[src/rtl/elastic_pipeline_buffer_if.sv]
// Valid/ready beat channel between pipeline stages.
// The master drives data/valid and the slave drives ready.
interface elastic_pipeline_buffer_if #(
   parameter int DATA_WIDTH = 32
);
   logic [DATA_WIDTH-1:0] data;
   logic                  valid;
   logic                  ready;

   modport master (output data, output valid, input ready);
   modport slave  (input data, input valid, output ready);
endinterface

[src/rtl/elastic_pipeline_buffer.sv]
// DEPTH-entry elastic buffer between two pipeline stages, with stall/flush control and occupancy status.
// Optional almost-full status output is enabled by defining PIPELINE_BUFFER_ALMOST_FULL_EN.
module elastic_pipeline_buffer #(
   parameter int DATA_WIDTH      = 32,
   parameter int DEPTH           = 2,
   parameter int CNT_WIDTH       = $clog2(DEPTH + 1),
   parameter int ALMOST_FULL_THR = DEPTH - 1
) (
   input  logic                      clk_i,
   input  logic                      rst_i,
   elastic_pipeline_buffer_if.slave  s_data,
   elastic_pipeline_buffer_if.master m_data,
   input  logic                      s_ctrl_stall,
   input  logic                      s_ctrl_flush,
   output logic                      s_status_busy,
   output logic [CNT_WIDTH-1:0]      s_status_count
`ifdef PIPELINE_BUFFER_ALMOST_FULL_EN
   ,
   output logic                      s_status_almost_full
`endif
);
   localparam int PTR_WIDTH = (DEPTH > 1) ? $clog2(DEPTH) : 1;
   localparam logic [PTR_WIDTH-1:0] LAST_PTR = PTR_WIDTH'(DEPTH - 1);
   localparam logic [CNT_WIDTH-1:0] FULL_CNT = CNT_WIDTH'(DEPTH);

   logic [DATA_WIDTH-1:0] r_mem [DEPTH];
   logic [PTR_WIDTH-1:0]  r_wr_ptr;
   logic [PTR_WIDTH-1:0]  r_rd_ptr;
   logic [CNT_WIDTH-1:0]  r_count;

   logic w_ready;
   logic w_valid;
   logic w_push;
   logic w_pop;

   function automatic logic [PTR_WIDTH-1:0] f_next_ptr(input logic [PTR_WIDTH-1:0] ptr);
      return (ptr == LAST_PTR) ? '0 : ptr + PTR_WIDTH'(1);
   endfunction

   // Ready ignores the downstream side so the upstream ready path stays registered-state only.
   assign w_ready = ~rst_i & ~s_ctrl_stall & ~s_ctrl_flush & (r_count < FULL_CNT);
   assign w_valid = (r_count != '0) & ~s_ctrl_stall & ~s_ctrl_flush;
   assign w_push  = s_data.valid & w_ready;
   assign w_pop   = w_valid & m_data.ready;

   assign s_data.ready   = w_ready;
   assign m_data.valid   = w_valid;
   assign m_data.data    = w_valid ? r_mem[r_rd_ptr] : '0;
   assign s_status_busy  = (r_count != '0);
   assign s_status_count = r_count;

`ifdef PIPELINE_BUFFER_ALMOST_FULL_EN
   assign s_status_almost_full = (int'(r_count) >= ALMOST_FULL_THR);
`endif

   always_ff @(posedge clk_i or posedge rst_i) begin
      if (rst_i) begin
         r_wr_ptr <= '0;
         r_rd_ptr <= '0;
         r_count  <= '0;
      end else if (s_ctrl_flush) begin
         r_wr_ptr <= '0;
         r_rd_ptr <= '0;
         r_count  <= '0;
      end else begin
         if (w_push) r_wr_ptr <= f_next_ptr(r_wr_ptr);
         if (w_pop)  r_rd_ptr <= f_next_ptr(r_rd_ptr);
         case ({w_push, w_pop})
            2'b10:   r_count <= r_count + CNT_WIDTH'(1);
            2'b01:   r_count <= r_count - CNT_WIDTH'(1);
            default: r_count <= r_count;
         endcase
      end
   end

   // Payload storage carries no reset; occupancy alone decides what is valid.
   always_ff @(posedge clk_i) begin
      if (w_push) r_mem[r_wr_ptr] <= s_data.data;
   end
endmodule

[src/flat_wrapper.sv]
// flat-port wrapper written by rule: the top's interface ports become plain ports
module elastic_pipeline_buffer_flat 
#(
   parameter int DATA_WIDTH      = 32,
   parameter int DEPTH           = 2,
   parameter int CNT_WIDTH       = $clog2(DEPTH + 1),
   parameter int ALMOST_FULL_THR = DEPTH - 1
)
  (clk_i, rst_i, s_ctrl_stall, s_ctrl_flush, s_status_busy, s_status_count, s_data_data, s_data_valid, s_data_ready, m_data_data, m_data_valid, m_data_ready);
  elastic_pipeline_buffer_if #(.DATA_WIDTH(DATA_WIDTH)) s_data_i ();
  elastic_pipeline_buffer_if #(.DATA_WIDTH(DATA_WIDTH)) m_data_i ();
  input  logic clk_i;
  input  logic rst_i;
  input  logic s_ctrl_stall;
  input  logic s_ctrl_flush;
  output logic s_status_busy;
  output logic [CNT_WIDTH-1:0] s_status_count;
  input wire logic [$bits(s_data_i.data)-1:0] s_data_data;
  input wire logic [$bits(s_data_i.valid)-1:0] s_data_valid;
  output wire logic [$bits(s_data_i.ready)-1:0] s_data_ready;
  output wire logic [$bits(m_data_i.data)-1:0] m_data_data;
  output wire logic [$bits(m_data_i.valid)-1:0] m_data_valid;
  input wire logic [$bits(m_data_i.ready)-1:0] m_data_ready;
  assign s_data_i.data = s_data_data;
  assign s_data_i.valid = s_data_valid;
  assign s_data_ready = s_data_i.ready;
  assign m_data_data = m_data_i.data;
  assign m_data_valid = m_data_i.valid;
  assign m_data_i.ready = m_data_ready;
  elastic_pipeline_buffer #(.DATA_WIDTH(DATA_WIDTH), .DEPTH(DEPTH), .CNT_WIDTH(CNT_WIDTH), .ALMOST_FULL_THR(ALMOST_FULL_THR)) u_core (.clk_i(clk_i), .rst_i(rst_i), .s_data(s_data_i), .m_data(m_data_i), .s_ctrl_stall(s_ctrl_stall), .s_ctrl_flush(s_ctrl_flush), .s_status_busy(s_status_busy), .s_status_count(s_status_count));
endmodule
[config.mk]
export PLATFORM = asap7
export DESIGN_NAME = elastic_pipeline_buffer_flat
export DESIGN_NICKNAME = d
export VERILOG_FILES = /design/src/rtl/elastic_pipeline_buffer_if.sv /design/src/rtl/elastic_pipeline_buffer.sv /design/src/flat_wrapper.sv
export SDC_FILE = /design/constraint.sdc
export NUM_CORES = 1
export LEC_CHECK = 0
export BUFFER_PORTS_ARGS = -buffer_cell BUFx2_ASAP7_75t_R
export CORE_MARGIN = 1
export CORE_UTILIZATION = 42
export CORNER = WC
export DETAILED_ROUTE_END_ITERATION = 16
export SETUP_SLACK_MARGIN = 30.0
export SYNTH_ARGS = -nofsm -noshare
export SYNTH_HDL_FRONTEND = slang
export SYNTH_SLANG_ARGS = --single-unit
export TNS_END_PERCENT = 100
[constraint.sdc]
# times in ps, capacitances in fF
create_clock -name clk_i -period 580 [get_ports clk_i]
set_input_delay 116 -clock clk_i [delete_from_list [all_inputs] [get_ports clk_i]]
set_output_delay 116 -clock clk_i [all_outputs]
set_load 10 [all_outputs]
# Word level (Yosys, flattened, before mapping)
# Memories as Yosys holds them, arrays and structs flattened.
# Index checks and enable logic that the tools add are counted.
# totals
ff_bits	4
latch_bits	0
ramBits	64
rom_bits	0
input_bits	38
out_inout_bits	37
word_cells	36
n_memories	1
# mem_list
name	words	word_bits	read_ports	rd_ports_with_merged_regs	wr	line_no	text
u_core.r_mem	2	32	1	0	1	elastic_pipeline_buffer.sv:26	logic [DATA_WIDTH-1:0] r_mem [DEPTH];
# op_classes
addsub	4
multipliers	0
div_mod_pow	0
order_cmp	1
eq_ne	2
shifts	0
n_mux	11
bitwise	10
reduce_logical	4
# ops
op	n
2-to-1 mux 32 bit	1
2-to-1 mux 1 bit	8
bitwise AND 1 bit	7
nonzero test 2 bit	3
one-hot mux 2 bit (2 select lines)	1
inverter 1 bit	3
nonzero test 3 bit	1
adder 1 bit (second input constant)	2
adder 2 x 1 -> 2 bit (second input constant)	1
== test 2 x 1 -> 1 bit (second input constant)	1
== test 2 bit (second input constant)	1
less-than comparator 2 bit (second input constant)	1
2-to-1 mux 2 bit	1
subtractor 2 x 1 -> 2 bit (second input constant)	1

# Depth between registers and ports, before layout
# Gate-level depths: netlist of run 1.
# logic_depth
word_depth	8
mapped_depth	6
mapped_depth_nobuf	4

# Worst setup path before layout of run 1
# OpenSTA, ideal clock, no wires.
# synth_timing
path_kind	flip-flop to output port
from	register u_core.r_count[1] (netlist: u_core.s_status_count[1])
to	output m_data_data[3]
arrival_ps	376.1
required_ps	464.0
setup_slack_ps	87.9
stages_incl_launch_ff	6
path_buffers	2
path_cell_list	DFFASRHQNx1 > NAND2x2 > AND3x4 > BUFx12f > OA211x2 > BUFx3
# synth_via
elab_chain_len	4
# synth_rtl
item	line_no	text
start: declaration	elastic_pipeline_buffer.sv:29	logic [CNT_WIDTH-1:0] r_count;
start signal: assignment	elastic_pipeline_buffer.sv:69	2'b10: r_count <= r_count + CNT_WIDTH'(1);
start signal: assignment	elastic_pipeline_buffer.sv:70	2'b01: r_count <= r_count - CNT_WIDTH'(1);
start signal: assignment	elastic_pipeline_buffer.sv:71	default: r_count <= r_count;
nonzero test 2 bit	n/a	
net s_status_busy	flat_wrapper.sv:16	output logic s_status_busy;
bitwise AND 1 bit (2 in series)	elastic_pipeline_buffer.sv:42	assign w_valid = (r_count != '0) & ~s_ctrl_stall & ~s_ctrl_flush;
net m_data_valid	flat_wrapper.sv:22	output wire logic [$bits(m_data_i.valid)-1:0] m_data_valid;
2-to-1 mux 32 bit	elastic_pipeline_buffer.sv:48	assign m_data.data = w_valid ? r_mem[r_rd_ptr] : '0;
end: declaration	flat_wrapper.sv:21	output wire logic [$bits(m_data_i.data)-1:0] m_data_data;
# The timed path passes the listed nets, and every way through them passes these cells.

# Worst setup path after layout of run 1
# layout_timing
from	register u_core.r_count[1] (netlist: u_core.s_status_count[1])
to	output m_data_data[23]
# layout_via
elab_chain_len	4
# layout_rtl
item	line_no
nonzero test 2 bit	elastic_pipeline_buffer.sv:42
bitwise AND 1 bit (2 in series)	elastic_pipeline_buffer.sv:42
2-to-1 mux 32 bit	elastic_pipeline_buffer.sv:48
# Every way passes these cells.

==> results.md, run 1 <==
- Residual DRC count: 0
- Max_cap viols: 0
- Leading cell type in the layout, fill and taps excluded: DFFHQNx1
- Via density: 6.02
- CP startpoint kind: flip-flop
- RSZ-0062 raised after global routing: yes
- Peak supply drop: 2.06 mV
- DRT Pass-1 Iters: 4
- Worst Path Required: 464 ps
- Sequential fraction of the synthesis area: 0.416
- Final hold violations: 0
- Clock buffer count from CTS: 9
- Post-synth ARST share: 0.0588
- Mapped Area: 48.5 µm²
- Filler Cell Count: 622
- FF-to-FF End: u_core.r_mem[1][12]$_DFFE_PP_
- Crit Path Max Fanout: 18
- Yosys reg bits: 68
- Final max-slew violation count: 0
- Die area: 163 µm²
- Final ANT Viol Nets: 0
- Post-Syn Instances: 375
- Min cycle time layout: 536 ps
- H-tree depth: 3
- FP Rows: 39
- Fmax: 1860 MHz
- Critical Setup Path Class: flip-flop to primary output
- Number of I/O pins: 75
- Outcome: completed
- Clock Root Buffer: BUFx4
- Final instance area: 52.8 µm²
- CTS max path bufs: 2
- Worst Setup End Kind: primary output
- Share of cells above drive strength 1: 0.364
- Primary FF master, synth: DFFHQNx1
- CP Data Arrival Time: 420 ps
- Clock Skew: 6.08 ps
- Global placer's final weighted congestion: 0.499
- First-iteration detailed-routing DRC count: 116
- TNS Setup: 0 ps
- Critical R2R Launch: u_core.s_status_count[1]$_DFFE_PP0P_
- Avg WL per Cell: 1.63 µm
- Unique masters post-synth: 25
- Final core utilization: 0.469
- First-pass GRT wire length: 1320 µm
- Vias in the first global route: 2,898
- Port bufs: 74
- Synth Area per Inst: 0.129 µm²
- Total GRT Usage: 0.0628
- Static leakage: 673 nW
- Synth-to-layout area growth: 8.83%
- Clk slew on worst S/H paths: 33 ps
- Die Wd: 12.7 µm
- Placed insts: 480
- Hold-fix buffers, CTS: 0
- Tot Pwr: 280 µW
- Setup WS pre-CTS: 78.2 ps
- Clock Latency Late Sink: 89 ps
- Synthesis Warnings: 1
- FF-to-FF path depth: 5
- CP max-delay cell: DFFASRHQNx1
- Placement Cell Area: 50.6 µm²
- Crit path max-delay family: flip-flops
- Slew margin rel.: 0.358
- Worst-margin pin slew: 205 ps
- Max incr delay on CP: 113 ps
- P per Cell Area: 5310 mW/mm²
- Largest net degree at the start of global routing: 43
- Reg2reg setup slack: 152 ps
- Most frequent cells in the layout: DFFHQNx1, NOR2x1, AO21x1, BUFx2, INVx1
- Clk sinks: 68
- Core area: 113 µm²
- Worst Hold Class: primary input to asynchronous set/reset pin
- Worst Setup Slack, final: 43.8 ps
- Final HPWL DP: 526 µm
- Antenna diode count: 0
- Vias: 2,997
- Final hold slack: 40.5 ps
- Cell Chain, Critical Path: NAND2x2 > AND3x4 > OA211x2 > BUFx2
- CTS tree: built
- Die Y: 12.7 µm
- Final setup fails: 0
- Starting Density: 0.431
- Period utilization: 0.925
- Total gr overflow: 0
- Layout Nets: 454
- Final cell count without fillers: 498
- DRT Wirelength: 811 µm
- Buf/Inv on CP: 1
==> flip-flops by register name (all words and copies together), names as in the netlist <==
signal                 count
u_core.r_wr_ptr            1
u_core.r_rd_ptr            1
u_core.r_mem              64
u_core.s_status_count      2
==> cells by family after synthesis <==
group                  count (synthesis)  synth area share
flip-flops                            68             0.416
other                                  1          0.000901
buffers and inverters                 94             0.164
XOR/XNOR                               1           0.00331
AND/OR/NAND/NOR                      110             0.207
AO/OA/AOI/OAI                        101             0.209
==> power by group <==
part           switching (mW)  total [mW]  internal, mW
combinational          0.0224      0.0582        0.0353
sequential             0.0159       0.159         0.142
clock                  0.0355      0.0637        0.0281
==> routing by layer <==
metal / part of all wire / wire length [µm] / GRT usage / vias up
M7: 0 / 0 / 0 / -
M6: 0 / 0 / 0 / 0
M5: 0.043 / 35 / 0.0271 / 0
M4: 0.081 / 66 / 0.0304 / 45
M3: 0.44 / 353 / 0.111 / 121
M2: 0.44 / 356 / 0.143 / 1575
M1: - / - / - / 1256
==> synthesized netlist by cell type (3+ instances only) <==
library cell,count,area share
AO21x1,51,0.092
NAND2x1,34,0.061
OA211x2,32,0.077
BUFx3,34,0.061
AOI21x1,3,0.0072
BUFx2,11,0.017
BUFx6f,3,0.0090
BUFx12f,8,0.043
NOR2x1,63,0.11
AO21x2,12,0.025
DFFHQNx1,64,0.38
INVx1,38,0.034
AND3x1,4,0.0072
DFFASRHQNx1,4,0.031
==> final cells by class <==
class                   instances  area [µm²]  area share
tie cells                       4       0.175     0.00331
multi-input cells             213        20.5       0.389
clock inverters                 2       0.146     0.00276
clock buffers                  13        1.21      0.0229
flip-flops and latches         68        20.2       0.382
repair buffers                 82        6.63       0.126
inverters                      38        1.66      0.0315
well taps                      78        2.27      0.0431
==> how the worst max path moves through the flow <==
stage                                               from               to  slack [ps]  cells after the start
finish              u_core.s_status_count[1]$_DFFE_PP0P_  m_data_data[23]          44                      4
global route        u_core.s_status_count[1]$_DFFE_PP0P_  m_data_data[23]          28                      4
CTS                          u_core.r_rd_ptr$_DFFE_PP0P_  m_data_data[16]          32                      4
detailed placement                          s_ctrl_flush   m_data_data[1]          78                      5
global placement                            s_ctrl_flush   m_data_data[1]          81                      5
floorplan           u_core.s_status_count[1]$_DFFE_PP0P_   m_data_data[3]          88                      5
==> repair_timing <==
| action | in CTS | in global routing |
|---|---|---|
| setup endpoints to repair | 32 | 32 |
| resized for setup | 1 | 33 |
| setup buffers | 2 | 0 |
| gates cloned | 1 | 0 |
No activity file was read; power rests on OpenSTA's default activity.
==> run 2: changes to the inputs <==
--- a/config.mk
+++ b/config.mk
@@ -5,6 +5,7 @@
 export SDC_FILE = /design/constraint.sdc
 export NUM_CORES = 1
 export LEC_CHECK = 0
+export ABC_AREA = 1
 export BUFFER_PORTS_ARGS = -buffer_cell BUFx2_ASAP7_75t_R
 export CORE_MARGIN = 1
 export CORE_UTILIZATION = 42
==> run 2 against run 1 <==
  * Flip-flop and latch count unchanged
  * Setup slack improved by 4.3 ps
  * Global-route usage is 0.73 points higher
  * Cell area increased by 8.3%
  * Synthesized cell count grew 4.5%
  * Routed wire length is 11% higher
==> results.md, run 2 <==
- Via density: 6.05 (+0.55%)
- First-pass GRT wire length: 1480 µm (+12%)
- FP Rows: 39 (unchanged)
- Share of cells above drive strength 1: 0.380 (+0.0152)
- Die Wd: 12.8 µm (+0.11%)
- Worst Setup Slack, final: 48.1 ps (+4.30 ps)
- Starting Density: 0.432 (+0.00116)
- Cell taking the most area after synthesis: DFFHQNx1
- Clk slew on worst S/H paths: 31 ps (-2 ps)
- Post-synth top cells: AO21x1, DFFHQNx1, INVx1, NAND2x1, NOR2x1
- DRT Wirelength: 898 µm (+11%)
- Total gr overflow: 0 (unchanged)
- Clk sinks: 68 (unchanged)
- Setup WS pre-CTS: 51.7 ps (-26.6 ps)
- Outcome: completed
- Core area: 113 µm² (unchanged)
- DRT Pass-1 Iters: 3 (-1)
- Ranking of synthesized cells by area: DFFHQNx1, AO21x1, NAND2x1
- Unique masters post-synth: 26 (+4.0%)
- Sequential fraction of the synthesis area: 0.415 (-0.00112)
- Critical Setup Path Class: flip-flop to primary output
- Die Y: 12.8 µm (+0.11%)
- Avg WL per Cell: 1.64 µm (+0.81%)
- Die area: 163 µm² (+0.22%)
- TNS Setup: 0 ps (unchanged)
- Final max-slew violation count: 0 (unchanged)
- Clock share of power: 0.195 (-0.032)
- Clock Skew: 4.66 ps (-1.42 ps)
- CTS max path bufs: 2 (unchanged)
- Crit Path Max Fanout: 34 (+16)
- CP Data Arrival Time: 416 ps (-4 ps)
- Part of the power in combinational logic: 0.364 (+0.156)
- Static leakage: 793 nW (+18%)
- Seq pwr share: 0.441 (-0.124)
- Max reg flops: 64 (unchanged)
- Vias: 3,310 (+10%)
- Yosys reg bits: 68 (unchanged)
- Antenna diode count: 0 (unchanged)
- Max_cap viols: 0 (unchanged)
- Peak supply drop: 2.36 mV (+15%)
- Largest net degree at the start of global routing: 35 (-19%)
- Worst Setup End Kind: primary output
- Min cycle time layout: 532 ps (-4.30 ps)
- Switching Fraction: 0.321 (+0.0574)
- RSZ-0062 raised after global routing: no
- Worst Path Required: 464 ps (about the same)
- Global placer's final weighted congestion: 0.506 (+1.5%)
- Post-synth ARST share: 0.0588 (unchanged)
- Slew margin rel.: 0.503 (+0.145)
- H-tree depth: 3 (unchanged)
- Synth-to-layout area growth: 17.5%
- Final ANT Viol Nets: 0 (unchanged)
- Mapped Area: 48.7 µm² (+0.27%)
- Primary FF master, synth: DFFHQNx1
- Clock Latency Late Sink: 88 ps (about the same)
- Most frequent cells in the layout: AO21x1, DFFHQNx1, BUFx2
- Sequential Area: 20.2 µm² (unchanged)
- Top reg by flops: u_core.r_mem
- Layout Nets: 503 (+11%)
- Tot Pwr: 392 µW (+40%)
- Synthesis Warnings: 1 (unchanged)
- Vias in the first global route: 3,245 (+12%)
- Fmax: 1880 MHz (+0.81%)
- Cell Int Power: 265 µW (+29%)
- Final setup fails: 0 (unchanged)
- Multi-input combinational cell area: 23.8 µm² (+16%)
- Filler Cell Count: 636 (+2.3%)
- P per Cell Area: 6850 mW/mm² (+29%)
- CP startpoint kind: flip-flop
- Clock Root Buffer: BUFx4
- Residual DRC count: 0 (unchanged)
- Worst Hold Class: primary input to asynchronous set/reset pin
- CTS tree: built
- Period utilization: 0.917 (-0.00741)
- Worst-margin pin slew: 159 ps (-46.2 ps)
- Final hold violations: 0 (unchanged)
- Total GRT Usage: 0.0701 (+0.00733)
- Synth Area per Inst: 0.124 µm² (-4.1%)
- Psw: 126 µW (+70%)
- Clock buffer count from CTS: 9 (unchanged)
- Final hold slack: 37.2 ps (-3.28 ps)
- Final HPWL DP: 607 µm (+15%)
- Number of I/O pins: 75 (unchanged)
- Top-area cell type share of the netlist area: 0.384 (-0.00104)
- Post-Syn Instances: 392 (+4.5%)
- Hold-fix buffers, CTS: 0 (unchanged)
- First-iteration detailed-routing DRC count: 74 (-36%)
- Final core utilization: 0.508 (+0.0389)
- Port bufs: 74 (unchanged)
run 2: changes by cell type after synthesis, moves of 3 or more:
cell	change
AND2x2	+30
AND3x1	+29
AO21x1	+13
AO21x2	-12
BUFx12f	-5
BUFx2	+6
BUFx3	-29
NAND2x1	+5
NAND3x1	+3
NOR2x1	-28
OA211x2	-32
OA21x2	+31
OAI21x1	+5
run 2: logic make-up after synthesis:
logic type | count (synthesis) | synth area share
buffers and inverters | 70 | 0.0974
AND/OR/NAND/NOR | 148 | 0.283
flip-flops | 68 | 0.415
AO/OA/AOI/OAI | 104 | 0.201
XOR/XNOR | 1 | 0.00330
other | 1 | 0.000899
run 2: path summary, 6_finish.rpt:
path / depth (start not counted) / to / startpoint / slack, ps
setup / recovery: 5 / m_data_data[15] / u_core.r_rd_ptr$_DFFE_PP0P_ / 48
hold / removal: 2 / u_core.s_status_count[0]$_DFFE_PP0P_ / rst_i / 37
setup reg to reg: 7 / u_core.r_wr_ptr$_DFFE_PP0P_ / u_core.s_status_count[1]$_DFFE_PP0P_ / 107
hold reg to reg: 2 / u_core.r_mem[0][31]$_DFFE_PP_ / u_core.r_mem[0][31]$_DFFE_PP_ / 97
max in group asynchronous: 2 / u_core.r_wr_ptr$_DFFE_PP0P_ / rst_i / 520
min in group clk_i: 2 / u_core.r_mem[1][12]$_DFFE_PP_ / s_data_data[12] / 62
run 2: power by group through the flow:
stage          Combinational (mW)  Sequential [mW]  Clock, mW
2_1_floorplan               0.119            0.177          0
3_3_place_gp                0.137            0.178          0
3_5_place_dp                0.137            0.178          0
4_1_cts                     0.143            0.173     0.0778
5_1_grt                     0.150            0.174     0.0815
6_report                    0.143            0.173     0.0763
run 2: layout make-up:
class                           count  area share
Tie cell                            4     0.00306
Sequential cell                    68       0.353
Clock buffer                       15      0.0298
Timing Repair Buffer               87       0.126
Multi-Input combinational cell    253       0.415
Inverter                           42      0.0331
Tap cell                           78      0.0398
run 2: critical path, stage by stage (launching register included):
cell and delay (ps):
DFFASRHQNx1 91, BUFx5 69, NOR2x1 37, AO21x1 40, AND2x2 31, BUFx3 43
run 2: timing repair:
action / CTS / global route
pin swaps: 0 / 1
setup buffers: 2 / 1
setup endpoints to repair: 33 / 32
gates resized for setup: 36 / 9
run 2: metrics by stage:
stage / std cells / cell area, µm²
detailed placement: 529 / 54.6
finish: 547 / 57.2
floorplan: 395 / 48.8
global route: 547 / 57.2
CTS: 546 / 57.0
global placement: 529 / 54.6
run 2: routing by layer:
layer | global-route usage | vias up | wire length, µm
M7 | 0 | - | 0
M6 | 0 | 0 | 0
M5 | 0.0298 | 0 | 42
M4 | 0.0289 | 48 | 77
M3 | 0.128 | 143 | 392
M2 | 0.160 | 1730 | 386
M1 | - | 1389 | -
==> run 3: changes to the inputs <==
--- a/config.mk
+++ b/config.mk
@@ -11,6 +11,7 @@
 export CORE_UTILIZATION = 42
 export CORNER = WC
 export DETAILED_ROUTE_END_ITERATION = 16
+export RECOVER_POWER = 100
 export SETUP_SLACK_MARGIN = 30.0
 export SYNTH_ARGS = -nofsm -noshare
 export SYNTH_HDL_FRONTEND = slang
==> run 3 against run 2 <==
  * Setup slack got worse by 9.0 ps
  * Count of clock-buffer cells in the layout unchanged
  * Final cell count stayed put
  * Sequential share of layout area rose by 0.48 points
  * Die area did not move
  * Largest cell class unchanged
==> results.md, run 3 (same netlist as run 2, synthesis figures left out) <==
- CTS tree: built
- Synth-to-layout area growth: 15.9%
- CP max-delay cell: DFFASRHQNx1
- Final HPWL DP: 607 µm (unchanged)
- Final max-slew violation count: 0 (unchanged)
- Final hold violations: 0 (unchanged)
- Fmax: 1850 MHz (-1.7%)
- Global placer's final weighted congestion: 0.506 (unchanged)
- Final core utilization: 0.501 (-0.00686)
- Die Wd: 12.8 µm (unchanged)
- FF-to-FF End: u_core.r_mem[0][6]$_DFFE_PP_
- Reg2reg setup slack: 55 ps (-52 ps)
- Vias: 3,293 (-0.51%)
- Outcome: completed
- Max_cap viols: 0 (unchanged)
- First-pass GRT wire length: 1480 µm (unchanged)
- Crit path max-delay family: buffers and inverters
- Max reg flops: 64 (unchanged)
- Worst Hold Class: primary input to asynchronous set/reset pin
- Worst Setup End Kind: primary output
- CP startpoint: u_core.r_rd_ptr$_DFFE_PP0P_
- DRT Wirelength: 900 µm (+0.22%)
- FP Rows: 39 (unchanged)
- Worst Path Required: 464 ps (about the same)
- Residual DRC count: 0 (unchanged)
- Clock Latency Late Sink: 88 ps (about the same)
- Port bufs: 74 (unchanged)
- Worst-margin pin slew: 257 ps (+98.0 ps)
- Starting Density: 0.432 (unchanged)
- Buf/Inv on CP: 2 (unchanged)
- Filler Cell Count: 649 (+2.0%)
- Avg WL per Cell: 1.65 µm (+0.22%)
- Slew margin rel.: 0.197 (-0.306)
- Final setup fails: 0 (unchanged)
- Total gr overflow: 0 (unchanged)
- Number of I/O pins: 75 (unchanged)
- Die Y: 12.8 µm (unchanged)
- Largest net degree at the start of global routing: 35 (unchanged)
- First-iteration detailed-routing DRC count: 70 (-5.4%)
- Cell Chain, Critical Path: BUFx5 > NOR2x1 > AO21x1 > AND2x2 > BUFx2
- Period utilization: 0.933 (+0.0156)
- Static leakage: 756 nW (-4.6%)
- Placement Cell Area: 54.6 µm² (unchanged)
- Final ANT Viol Nets: 0 (unchanged)
- FF-to-FF path depth: 6 (-1)
- Leading cell type in the layout, fill and taps excluded: BUFx2
- TNS Setup: 0 ps (unchanged)
- P per Cell Area: 6890 mW/mm² (+0.53%)
- CTS max path bufs: 2 (unchanged)
- Vias in the first global route: 3,245 (unchanged)
- Final hold slack: 43.2 ps (+5.98 ps)
- RSZ-0062 raised after global routing: no
- Die area: 163 µm² (unchanged)
- Critical Setup Path Class: flip-flop to primary output
- Core area: 113 µm² (unchanged)
- CP Data Arrival Time: 425 ps (+9 ps)
- Layout Nets: 503 (unchanged)
- Critical R2R Launch: u_core.s_status_count[1]$_DFFE_PP0P_
- Final instance area: 56.4 µm² (-1.4%)
- Clk sinks: 68 (unchanged)
- DRT Pass-1 Iters: 3 (unchanged)
- Antenna diode count: 0 (unchanged)
- Most frequent cells in the layout: BUFx2, AO21x1, DFFHQNx1
- Clock Root Buffer: BUFx4
- Clock Skew: 4.67 ps (+0.0158 ps)
- Clk slew on worst S/H paths: 31 ps (about the same)
- Share of cells above drive strength 1: 0.371 (-0.00853)
- Total GRT Usage: 0.0701 (unchanged)
- Hold-fix buffers, CTS: 0 (unchanged)
- Peak supply drop: 2.35 mV (-0.40%)
- Clock buffer count from CTS: 9 (unchanged)
- Via density: 6.02 (-0.51%)
- Max incr delay on CP: 91 ps (about the same)
- Crit Path Max Fanout: 34 (unchanged)
- Min cycle time layout: 541 ps (+9.05 ps)
- H-tree depth: 3 (unchanged)
- Top reg by flops: u_core.r_mem
- CP startpoint kind: flip-flop
## run 3: what timing repair did
item,CTS,global route
resized for setup,36,9
pin swaps,0,1
setup buffers,2,1
endpoints found under the setup margin,33,32
## run 3: final cells by class
| type | instances | area, µm² | share of cell area |
|---|---|---|---|
| multi-input combinational | 253 | 23.5 | 0.416 |
| sequential | 68 | 20.2 | 0.358 |
| timing repair buffer | 87 | 6.74 | 0.119 |
| tap | 78 | 2.27 | 0.0403 |
| inverter | 42 | 1.85 | 0.0328 |
| clock buffer | 15 | 1.71 | 0.0302 |
| tie | 4 | 0.175 | 0.00310 |
## run 3: routing by layer
layer / GRT usage / vias to the layer above / wire length (µm)
M1: - / 1391 / -
M2: 0.160 / 1717 / 390
M3: 0.128 / 137 / 396
M4: 0.0289 / 48 / 75
M5: 0.0298 / 0 / 37
M6: 0 / 0 / 0
M7: 0 / - / 0
## run 3: where the power goes
part	leakage [nW]	internal [mW]	switching (mW)	total (mW)
registers	209	0.160	0.0128	0.173
clock network	29.0	0.0405	0.0357	0.0762
logic	518	0.0629	0.0761	0.139
## run 3: how the worst max path moves through the flow
stage	to	slack, ps	cells past startpoint
after CTS	m_data_data[21]	34	6
after floorplan	m_data_data[1]	44	5
after global placement	m_data_data[4]	58	7
after global routing	m_data_data[12]	19	6
final	m_data_data[15]	39	5
after detailed placement	m_data_data[15]	52	7
## run 3: through the flow
step                power [mW]  worst slack [ps]  instances
CTS                      0.393              34.0        546
floorplan                0.296              44.0        395
detailed placement       0.315              51.7        529
global route             0.402              19.4        547
finish                   0.388              39.0        547
global placement         0.315              57.9        529
